**config.mk**
```make
export PLATFORM = asap7
export DESIGN_NAME = pixel_serializer
export DESIGN_NICKNAME = d
export VERILOG_FILES = /design/src/rtl/vgade0_pkg.sv /design/src/rtl/blink_timer.sv /design/src/rtl/pixel_serializer.sv
export SDC_FILE = /design/constraint.sdc
export NUM_CORES = 1
export LEC_CHECK = 0
export BUFFER_PORTS_ARGS = -buffer_cell BUFx2_ASAP7_75t_R
export CAP_MARGIN = 0
export CORE_MARGIN = 2
export CORE_UTILIZATION = 55
export CORNER = TC
export CTS_CLUSTER_SIZE = 28
export DETAILED_ROUTE_END_ITERATION = 12
export GPL_TIMING_DRIVEN = 0
export PLACE_DENSITY = 0.84
export SKIP_LAST_GASP = 1
export SLEW_MARGIN = 5
export SYNTH_ARGS = -nofsm -noshare
export SYNTH_HDL_FRONTEND = slang
export SYNTH_SLANG_ARGS = --single-unit
```
**constraint.sdc**
```tcl
# times in ps, capacitances in fF
create_clock -name clk -period 445 [get_ports clk]
set_input_delay 22.25 -clock clk [delete_from_list [all_inputs] [get_ports clk]]
set_output_delay 22.25 -clock clk [all_outputs]
set_load 5 [all_outputs]
```
**src/rtl/vgade0_pkg.sv**
```systemverilog
// Shared definitions for the character-cell video pipeline.
package vgade0_pkg;

  localparam int CHARWIDTH = 8;
  localparam int RGB_W     = 3;
  localparam int CNT_W     = $clog2(CHARWIDTH);

  localparam logic [CNT_W-1:0] LAST_BIT = CNT_W'(CHARWIDTH - 1);

  typedef enum logic {
    IDLE  = 1'b0,
    SHIFT = 1'b1
  } state_e;

  // Colour of one glyph pixel: set bits use fg unless the blink dims them.
  function automatic logic [RGB_W-1:0] pick_rgb(input logic             bit_v,
                                                input logic             dim,
                                                input logic [RGB_W-1:0] f,
                                                input logic [RGB_W-1:0] b);
    return (bit_v && !dim) ? f : b;
  endfunction

endpackage

```
**src/rtl/blink_timer.sv**
```systemverilog
// Frame counter that produces the character blink phase.
// Built into the serializer only when VGADE0_BLINK_EN is defined.
module blink_timer
#(
  parameter int BLINK_BIT = 4
)
(
  input  logic clk,
  input  logic reset_n,
  input  logic frame_start,
  output logic phase
);

  logic [7:0] frame_cnt_q;

  // Count frames; the counter wraps naturally from 255 to 0.
  always_ff @(posedge clk or negedge reset_n) begin
    if (!reset_n) begin
      frame_cnt_q <= 8'd0;
    end else if (frame_start) begin
      frame_cnt_q <= frame_cnt_q + 8'd1;
    end
  end

  assign phase = frame_cnt_q[BLINK_BIT];

endmodule

```
**src/rtl/pixel_serializer.sv**
```systemverilog
// Glyph-row serializer: turns an 8-bit character-generator row plus
// fg/bg attributes into one registered RGB pixel per clock.
// Optional blink support is compiled in with `define VGADE0_BLINK_EN.
//
// Handshake: load is a one-cycle strobe with no back-pressure; row_pixels
// and the attributes are valid only in the cycle load is high. The source
// must present the next row in the cycle the last bit is on screen
// (counter==7); earlier sets overrun, later sets underrun.
module pixel_serializer
  import vgade0_pkg::*;
#(
  parameter int               BLINK_BIT = 4,
  parameter logic [RGB_W-1:0] BLANK_RGB = 3'b000
)
(
  input  logic                 clk,
  input  logic                 reset_n,
  input  logic                 load,
  input  logic [CHARWIDTH-1:0] row_pixels,
  input  logic [RGB_W-1:0]     fg,
  input  logic [RGB_W-1:0]     bg,
  input  logic                 blink,
  input  logic                 frame_start,
  input  logic                 blank,
  output logic [RGB_W-1:0]     pixel_rgb,
  output logic                 busy,
  output logic                 underrun,
  output logic                 overrun,
  output state_e               state_dbg
);

  state_e               state_q, state_d;
  logic [CNT_W-1:0]     cnt_q, cnt_d;
  logic [CHARWIDTH-1:0] shreg_q, shreg_d;
  logic [RGB_W-1:0]     fg_q, fg_d, bg_q, bg_d;
  logic                 blink_q, blink_d;
  logic [RGB_W-1:0]     pix_q, pix_d;
  logic                 underrun_q, underrun_d;
  logic                 overrun_q, overrun_d;
  logic                 dim_new;  // blink dims the row being loaded
  logic                 dim_cur;  // blink dims the row in flight

`ifdef VGADE0_BLINK_EN
  logic phase;

  blink_timer #(.BLINK_BIT(BLINK_BIT)) u_blink_timer (
    .clk         (clk),
    .reset_n     (reset_n),
    .frame_start (frame_start),
    .phase       (phase)
  );

  assign dim_new = blink & phase;
  assign dim_cur = blink_q & phase;
`else
  // Blink is ignored in this build; these only keep the inputs referenced.
  localparam int unused_blink_bit = BLINK_BIT;
  logic unused_blink;
  assign unused_blink = ^{blink_q, frame_start};
  assign dim_new      = 1'b0;
  assign dim_cur      = 1'b0;
`endif

  // State, datapath and flag registers.
  always_ff @(posedge clk or negedge reset_n) begin
    if (!reset_n) begin
      state_q    <= IDLE;
      cnt_q      <= '0;
      shreg_q    <= '0;
      fg_q       <= '0;
      bg_q       <= '0;
      blink_q    <= 1'b0;
      pix_q      <= BLANK_RGB;
      underrun_q <= 1'b0;
      overrun_q  <= 1'b0;
    end else begin
      state_q    <= state_d;
      cnt_q      <= cnt_d;
      shreg_q    <= shreg_d;
      fg_q       <= fg_d;
      bg_q       <= bg_d;
      blink_q    <= blink_d;
      pix_q      <= pix_d;
      underrun_q <= underrun_d;
      overrun_q  <= overrun_d;
    end
  end

  // Next state: load always wins, otherwise shift or fall back to IDLE.
  // The pixel register is loaded with the colour of the bit that will be
  // current after this edge, which gives load-to-first-pixel latency of 1.
  always_comb begin
    state_d    = state_q;
    cnt_d      = cnt_q;
    shreg_d    = shreg_q;
    fg_d       = fg_q;
    bg_d       = bg_q;
    blink_d    = blink_q;
    pix_d      = bg_q;
    underrun_d = underrun_q;
    overrun_d  = overrun_q;

    if (load) begin
      state_d = SHIFT;
      cnt_d   = '0;
      shreg_d = row_pixels;
      fg_d    = fg;
      bg_d    = bg;
      blink_d = blink;
      pix_d   = pick_rgb(row_pixels[CHARWIDTH-1], dim_new, fg, bg);
      if (state_q == SHIFT && cnt_q != LAST_BIT) begin
        overrun_d = 1'b1;
      end
    end else if (state_q == SHIFT) begin
      if (cnt_q == LAST_BIT) begin
        state_d = IDLE;
        pix_d   = bg_q;
        if (!blank) begin
          underrun_d = 1'b1;
        end
      end else begin
        shreg_d = {shreg_q[CHARWIDTH-2:0], 1'b0};
        cnt_d   = cnt_q + CNT_W'(1);
        pix_d   = pick_rgb(shreg_q[CHARWIDTH-2], dim_cur, fg_q, bg_q);
      end
    end

    // Blanking overrides the colour only; shifting carries on underneath.
    if (blank) begin
      pix_d = BLANK_RGB;
    end
  end

  assign pixel_rgb = pix_q;
  assign busy      = (state_q == SHIFT);
  assign underrun  = underrun_q;
  assign overrun   = overrun_q;
  assign state_dbg = state_q;

endmodule
```
* After elaboration in Yosys (flattened, before gate mapping) *
Cells that the tools add are included.

storage, ports and cells
  logic and storage cells = 34
  register bits after elaboration = 22
  output and inout bits = 7
  input bits = 20

cells by class
  mux-type cells = 15
  bitwise gates (word level) = 2
  eq/ne operators = 3
  reductions and logical operators = 5
  add/sub/neg operators = 1

operators with widths
  kind                                                           number
  3-bit 2-to-1 mux                                               9
  7-bit 2-to-1 mux                                               3
  2-bit AND reduction                                            2
  4-bit AND reduction                                            1
  3-bit by 1-bit adder with 3-bit output, second input constant  1
  3-bit == test, second input constant                           1
  1-bit 2-to-1 mux                                               3
  3-bit != test, second input constant                           1
  2-bit != test, second input constant                           1
  1-bit NOT                                                      2
  2-bit nonzero test                                             1
  1-bit logical AND                                              1

* Logic depth before layout (Yosys ltp) *
Gate-level depths: netlist (run 1).

  depth after elaboration = 5
  gate-level depth with buffers = 5
  depth with buffers taken out = 3

* Least setup slack after synthesis (run 1) *
No wires, ideal clock.

  kind = reg2reg
  start = register cnt_q[0]
  end = register underrun_q, in the netlist underrun
  data required time = 419.9 ps
  period minus slack after synthesis = 228.4 ps
  setup slack = 216.6 ps
  path buffers = 2
  cell stages (with the launch flop) = 6
  arrival time = 203.2 ps
  library setup time = 25.1 ps
  cell sequence = DFFASRHQNx1 BUFx6f OR3x2 BUFx6f OR4x2 NAND2x2

between the ends
  longest elaborated chain between the ends = 2

RTL lines
  what                                  RTL line                 text
  from (decl)                           pixel_serializer.sv:33   logic [CNT_W-1:0] cnt_q, cnt_d;
  from (signal assigned)                pixel_serializer.sv:78   cnt_q <= cnt_d;
  3-bit == test                         pixel_serializer.sv:115  if (cnt_q == LAST_BIT) begin
  4-bit AND reduction (no source line)  --
  to (signal assigned)                  pixel_serializer.sv:84   underrun_q <= underrun_d;
  to (decl)                             pixel_serializer.sv:38   logic underrun_q, underrun_d;

Every way passes these cells.
A chain may end at the register's enable or synchronous reset.

* Final worst setup path (run 1) *
  start = register state_q, in the netlist busy
  end = output state_dbg

RTL lines
  what                    RTL line                text
  from (decl)             pixel_serializer.sv:32  state_e state_q, state_d;
  from (signal assigned)  pixel_serializer.sv:77  state_q <= state_d;
  to (decl)               pixel_serializer.sv:29  output state_e state_dbg

No word-level cell between the ends.

==> metrics, run 1 <==
global-route wire length before repair=539 um; Fmax=3.952 GHz; Post-DP HPWL=252.6 um; kind of start point of the critical path=register; share of the core filled with cells=0.7525; Post-Layout Cell Count=219; final setup fails=0; M3 routed wirelength=173 um; commonest cells after routing, fill and taps aside=BUFx2_ASAP7_75t_R, DFFASRHQNx1_ASAP7_75t_R, TIEHIx1_ASAP7_75t_R; clock skew after layout=5.091 ps; total via count in the routed design=1289; unrepaired setup endpoints after global routing=no; critical path required time=423 ps; transition time of the tightest slew-check pin=93.21 ps; final routed wirelength across all metal layers=330 um; power spent charging and discharging nets=0.03371 mW; largest net degree at the start of global routing=23; Max transition margin=0.7087; die outline width=9.585 um; Hold Crit Depth=3; yosys synthesis warning count=1; number of max-cap violations=0; total iterations of the first detailed-routing run=2; clk sinks=22; wire length the detailed router placed on M2=103 um; worst hold slack=5.011 ps; Pins Over Slew Limit=0; cell count after synthesis=115; standard cell with the maximum stage delay on the critical path=DFFASRHQNx1_ASAP7_75t_R; Area growth syn-to-layout=30.41%; run status=complete, no violations; maximum clock path buffer count=2; Comb power frac=0.244; cell type group with the largest total delay on the critical path=buffers and inverters; origin of the critical flop-to-flop path=cnt_q[1]$_DFFE_PN0P_; start point of the critical path=busy$_DFF_PN0_; setup TNS=0 ps; layout net count=200; cell area after technology mapping=17.16 sq um; worst-path maximum fanout=10; clock root buffer=BUFx2_ASAP7_75t_R; total length of routed M4 wires=37 um; Hold Violations, Final=0; Setup crit end kind=primary output; number of cell instances on the worst register-to-register path=4; routed via count divided by cell count=5.886; cell leakage power=14.92 nW; crit path time final=253.1 ps; overall routing resource usage=0.04508; worst hold start=row_pixels[0]; critical register-to-register path endpoint=underrun$_DFFE_PN0P_; post-route setup slack=191.9 ps; class of the most critical hold timing path=input port to register; final clock period utilization by the worst path=0.5687; postcts setup bufs=0; area of combinational cells with multiple inputs=7.115 sq um; TritonCTS clock tree=built; last weighted congestion value of the routability-driven placer=0.4883; GRT overflow=0; count of nets left with antenna violations after detail routing=0; count of input and output buffers=23; maximum level of the CTS H-tree=1; power per cell area=4667 nW/um^2; post-placement worst setup slack=207.3 ps; number of DRC markers in iteration 0=35; Diodes inserted=0; sequential area share after synthesis=0.4860; insertion delay of the later-clocked pin in the worst-skew pair=48 ps; top cells by area in the synthesized netlist=DFFASRHQNx1_ASAP7_75t_R, AOI211x1_ASAP7_75t_R, AND4x2_ASAP7_75t_R, INVx1_ASAP7_75t_R, OA211x2_ASAP7_75t_R; switch share=0.3227; DRC violations left=0; clock transition time at the flip-flop clock pins of the worst setup and hold paths=38 ps; post-synthesis async set-or-reset flop share=1.000; Mean Syn Cell Area=0.1492 sq um; buffers plus inverters on the worst setup path=3; effective utilization at floorplan=0.5770; FF+latch area=8.340 sq um; CTS buffer count=3; most common library cell in the layout ignoring fill and taps=BUFx2_ASAP7_75t_R; signal arrival time at the worst endpoint=231 ps; fraction of layout cells with a size suffix above 1=0.4190; Site Rows=20; placed insts=199; Power Internal=0.07073 mW; max incr delay on CP=78 ps; part of the power in the clock network=0.243; dominant synthesized flop cell=DFFASRHQNx1_ASAP7_75t_R; sink of the worst hold path=shreg_q[0]$_DFFE_PN0P_; detail-routed net length per standard cell=1.507 um; number of ports placed on the die boundary=27; number of global-route vias before repair=1208; largest voltage drop on the vdd net=2.870 mV; register-to-register setup slack=202 ps; area of the die=91.87 sq um; critical path class=register to primary output; height of the chip=9.585 um; flop and latch count out of synthesis=22; sequential cell fraction of total power=0.513; Filler Cell Count=163; number of unique standard cell types used by synthesis=26; largest area contributor in the synthesized netlist=DFFASRHQNx1_ASAP7_75t_R; most repeated library cell on the critical path=BUFx2_ASAP7_75t_R; cell chain of the critical path=INVx1, BUFx2, BUFx2; fraction of post-synthesis cell area in the top cell type by area=0.4860; Placeable Area=29.74 sq um
==> sequential cells by signal, indices dropped and copies added (netlist names) <==
| register | flops |
|---|---|
| bg_q | 3 |
| busy | 1 |
| cnt_q | 3 |
| fg_q | 3 |
| overrun | 1 |
| pixel_rgb | 3 |
| shreg_q | 7 |
| underrun | 1 |
==> area by class of cell <==
type	instances	area share
tie	22	0.04300
inverter	20	0.03909
timing repair buffer	39	0.1270
clock inverter	1	0.003257
clock buffer	3	0.009772
buffer	8	0.03518
sequential	22	0.3726
tap	40	0.05212
multi-input combinational	64	0.3179
==> layer usage <==
metal  part of all wire  GRT usage
M2                 0.31    0.08816
M3                 0.52    0.09881
M4                 0.11    0.01845
M5                0.048    0.01277
M6                    0          0
M7                    0          0
==> logic make-up after synthesis <==
family / count (synthesis) / share of synthesized area
AOI/OAI and AO/OA: 30 / 0.2141
buffers and inverters: 28 / 0.09686
DFF: 22 / 0.4860
other: 1 / 0.002549
and+or+nand+nor: 34 / 0.2005
==> tightest hold or removal path, cell delays in order <==
cell	delay, ps
BUFx2_ASAP7_75t_R	15
BUFx2_ASAP7_75t_R	17
AO22x1_ASAP7_75t_R	20
==> power groups by stage <==
stage / registers, mW / logic (mW) / clock network (mW)
after detailed placement: 0.0552 / 0.0230 / 0
after global placement: 0.0550 / 0.0226 / 0
after floorplan: 0.0548 / 0.0168 / 0
after global routing: 0.0538 / 0.0266 / 0.0280
after CTS: 0.0536 / 0.0253 / 0.0261
final: 0.0535 / 0.0255 / 0.0254
==> synth_stat cells (2+ instances only) <==
master                   number
AO21x1_ASAP7_75t_R            9
AND4x2_ASAP7_75t_R            8
OAI21x1_ASAP7_75t_R           2
OR4x2_ASAP7_75t_R             2
OA211x2_ASAP7_75t_R           7
NAND2x1_ASAP7_75t_R           4
AO221x1_ASAP7_75t_R           3
DFFASRHQNx1_ASAP7_75t_R      22
OR3x1_ASAP7_75t_R             4
INVx1_ASAP7_75t_R            20
AND2x2_ASAP7_75t_R            4
AOI211x1_ASAP7_75t_R          6
BUFx2_ASAP7_75t_R             4
NOR2x1_ASAP7_75t_R            7
BUFx6f_ASAP7_75t_R            2
==> stage by stage <==
| stage | instance area, sq um | total power, mW |
|---|---|---|
| after detailed placement | 20.92 | 0.07814 |
| after CTS | 22.38 | 0.1050 |
| final | 22.38 | 0.1045 |
| after global placement | 20.92 | 0.07762 |
| after floorplan | 18.08 | 0.07153 |
| after global routing | 22.38 | 0.1084 |
==> worst max-delay path by stage <==
stage                                       to  slack, ps  cells past startpoint
final                                state_dbg        192                      3
after global routing                 state_dbg        182                      3
after CTS                            state_dbg        191                      3
after detailed placement  underrun$_DFFE_PN0P_        207                      4
after global placement    underrun$_DFFE_PN0P_        209                      4
after floorplan           underrun$_DFFE_PN0P_        217                      5
==> repair_timing <==
item | 4_1_cts | 5_1_grt
resized for setup | 0 | 0
hold endpoints to repair | 36 | 0
hold buffers | 16 | 0
(Power assumes the default switching activity.)
==> run 2, diff against run 1 <==
--- a/config.mk
+++ b/config.mk
@@ -5,15 +5,16 @@
 export SDC_FILE = /design/constraint.sdc
 export NUM_CORES = 1
 export LEC_CHECK = 0
+export ABC_AREA = 1
 export BUFFER_PORTS_ARGS = -buffer_cell BUFx2_ASAP7_75t_R
 export CAP_MARGIN = 0
 export CORE_MARGIN = 2
-export CORE_UTILIZATION = 55
+export CORE_UTILIZATION = 49
 export CORNER = TC
 export CTS_CLUSTER_SIZE = 28
 export DETAILED_ROUTE_END_ITERATION = 12
 export GPL_TIMING_DRIVEN = 0
-export PLACE_DENSITY = 0.84
+export PLACE_DENSITY = 0.79
 export SKIP_LAST_GASP = 1
 export SLEW_MARGIN = 5
 export SYNTH_ARGS = -nofsm -noshare
==> constraint.sdc (replaced) <==
# times in ps, capacitances in fF
create_clock -name clk -period 230 [get_ports clk]
set_input_delay 11.5 -clock clk [delete_from_list [all_inputs] [get_ports clk]]
set_output_delay 11.5 -clock clk [all_outputs]
set_load 5 [all_outputs]
==> metrics, run 2 <==
run status=complete, no violations; area of the die=97.40 sq um; critical path class=register to register; Area growth syn-to-layout=40.41%; Setup crit end kind=register; dominant synthesized flop cell=DFFASRHQNx1_ASAP7_75t_R; final routed wirelength across all metal layers=334 um; most repeated library cell on the critical path=AOI21x1_ASAP7_75t_R; overall routing resource usage=0.04399; largest net degree at the start of global routing=23; final clock period utilization by the worst path=0.9591; cell count after synthesis=114; total length of routed M4 wires=38 um; Diodes inserted=0; class of the most critical hold timing path=input port to register; count of input and output buffers=22; largest area contributor in the synthesized netlist=DFFASRHQNx1_ASAP7_75t_R; fraction of post-synthesis cell area in the top cell type by area=0.4940; Hold Violations, Final=0; crit path time final=220.6 ps; cell area after technology mapping=16.88 sq um; fraction of layout cells with a size suffix above 1=0.3920; die outline width=9.869 um; total via count in the routed design=1297; Site Rows=21; TritonCTS clock tree=built; Mean Syn Cell Area=0.1481 sq um; layout net count=220; worst-path maximum fanout=10; worst hold start=load; detail-routed net length per standard cell=1.386 um; wire length the detailed router placed on M2=112 um; CTS buffer count=3; count of instances resized after the clock tree is built=0; share of the core filled with cells=0.7236; yosys synthesis warning count=1; power per cell area=9052 nW/um^2; Pins Over Slew Limit=0; Placeable Area=32.76 sq um; number of unique standard cell types used by synthesis=21; total iterations of the first detailed-routing run=2; number of max-cap violations=0; DRC violations left=0; post-synthesis async set-or-reset flop share=1.000; effective utilization at floorplan=0.5154; final setup fails=0; clock skew after layout=4.974 ps; routed via count divided by cell count=5.382; maximum level of the CTS H-tree=1; most repeated cell in the gate-level netlist after synthesis=DFFASRHQNx1_ASAP7_75t_R; number of ports placed on the die boundary=27; height of the chip=9.869 um; Post-DP HPWL=242.7 um; largest voltage drop on the vdd net=6.683 mV; clock transition time at the flip-flop clock pins of the worst setup and hold paths=41 ps; global-route wire length before repair=585 um; sequential area share after synthesis=0.4940; flip-flop count of the largest register after layout=7; cell leakage power=15.34 nW; standard cell with the maximum stage delay on the critical path=DFFASRHQNx1_ASAP7_75t_R; Fmax=4.533 GHz; signal arrival time at the worst endpoint=257 ps; commonest cells after routing, fill and taps aside=BUFx2_ASAP7_75t_R, DFFASRHQNx1_ASAP7_75t_R, TIEHIx1_ASAP7_75t_R; critical path required time=266 ps; cell chain of the critical path=NOR2x2, AOI21x1, BUFx6f, AOI21x1, OAI21x1, AOI21x1; number of DRC markers in iteration 0=45; M3 routed wirelength=169 um; kind of start point of the critical path=register; start point of the critical path=cnt_q[0]$_DFFE_PN0P_; most frequent cells after synthesis=DFFASRHQNx1_ASAP7_75t_R, INVx1_ASAP7_75t_R, NOR2x1_ASAP7_75t_R, OAI21x1_ASAP7_75t_R, AO21x1_ASAP7_75t_R; origin of the critical flop-to-flop path=cnt_q[0]$_DFFE_PN0P_; transition time of the tightest slew-check pin=94.96 ps; Biggest register=shreg_q; flop and latch count out of synthesis=22; last weighted congestion value of the routability-driven placer=0.4884; max incr delay on CP=81 ps; most common library cell in the layout ignoring fill and taps=BUFx2_ASAP7_75t_R; GRT overflow=0; clock root buffer=BUFx2_ASAP7_75t_R; clk sinks=22; number of global-route vias before repair=1298; maximum clock path buffer count=2; Max transition margin=0.7033; total power=0.2146 mW; count of nets left with antenna violations after detail routing=0; insertion delay of the later-clocked pin in the worst-skew pair=49 ps; top cells by area in the synthesized netlist=DFFASRHQNx1_ASAP7_75t_R, OAI21x1_ASAP7_75t_R, NOR2x1_ASAP7_75t_R, AO21x1_ASAP7_75t_R, AOI22x1_ASAP7_75t_R; unrepaired setup endpoints after global routing=yes
run 2: critical path: cells and delay by family (launching register included):
family | cells | cell delay [ps]
flip-flops | 1 | 81
AO/OA/AOI/OAI | 4 | 69
AND/OR/NAND/NOR | 1 | 23
buffers and inverters | 1 | 32
run 2: final timing paths:
check,endpoint,slack (ps),cells after the start
setup / recovery,pixel_rgb[0]$_DFF_PN0_,9,6
hold / removal,pixel_rgb[2]$_DFF_PN0_,2,5
setup reg to reg,pixel_rgb[0]$_DFF_PN0_,9,6
hold reg to reg,underrun$_DFFE_PN0P_,53,1
max in group asynchronous,shreg_q[1]$_DFFE_PN0P_,188,4
min in group asynchronous,pixel_rgb[1]$_DFF_PN0_,12,4
run 2: kinds of logic (layout without fill, tap and decap cells):
group	Yosys count	in the layout	share of synthesized area
buffers and inverters	28	92	0.1019
other	1	22	0.002591
and+or+nand+nor	23	23	0.1226
DFF	22	22	0.4940
AOI/OAI and AO/OA	40	40	0.2789
run 2: final cells by class:
cell class | count | area [sq um]
Fill cell | 169 | 9.054
Sequential cell | 22 | 8.340
Multi-Input combinational cell | 63 | 6.780
Timing Repair Buffer | 60 | 4.389
Tap cell | 42 | 1.225
Tie cell | 22 | 0.9623
Inverter | 20 | 0.9185
Buffer | 8 | 0.8019
Clock buffer | 3 | 0.2187
Clock inverter | 1 | 0.07290
run 2: metal layers:
metal | GRT usage | vias up | share of wire
M7 | 0 | - | 0
M5 | 0.01542 | 0 | 0.042
M4 | 0.01885 | 16 | 0.11
M6 | 0 | 0 | 0
M2 | 0.08905 | 687 | 0.34
M3 | 0.09080 | 82 | 0.51
M1 | - | 512 | -
run 2: power by group:
part / switching [mW] / internal [mW] / total [mW]
registers: 0.00659 / 0.0954 / 0.102
clock network: 0.0364 / 0.0154 / 0.0518
logic: 0.0329 / 0.0279 / 0.0608
total: 0.0759 / 0.139 / 0.215
run 2: timing repair:
| action | CTS | global route |
|---|---|---|
| hold buffers | 37 | 0 |
| setup buffers | 0 | 1 |
| endpoints found under the hold margin | 40 | 0 |
| endpoints found under the setup margin | 0 | 2 |
run 2: stage by stage:
step           cell area, sq um  worst slack [ps]  hold WS (ps)  TNS (ps)  instances
2_1_floorplan             17.80             21.60        -9.663         0        135
3_3_place_gp              20.63             7.475         29.09         0        199
3_5_place_dp              20.63             5.775         29.42         0        199
4_1_cts                   23.62             5.550        0.5704         0        240
5_1_grt                   23.71            -1.231         1.647    -2.433        241
6_report                  23.71             9.407         1.779         0        241
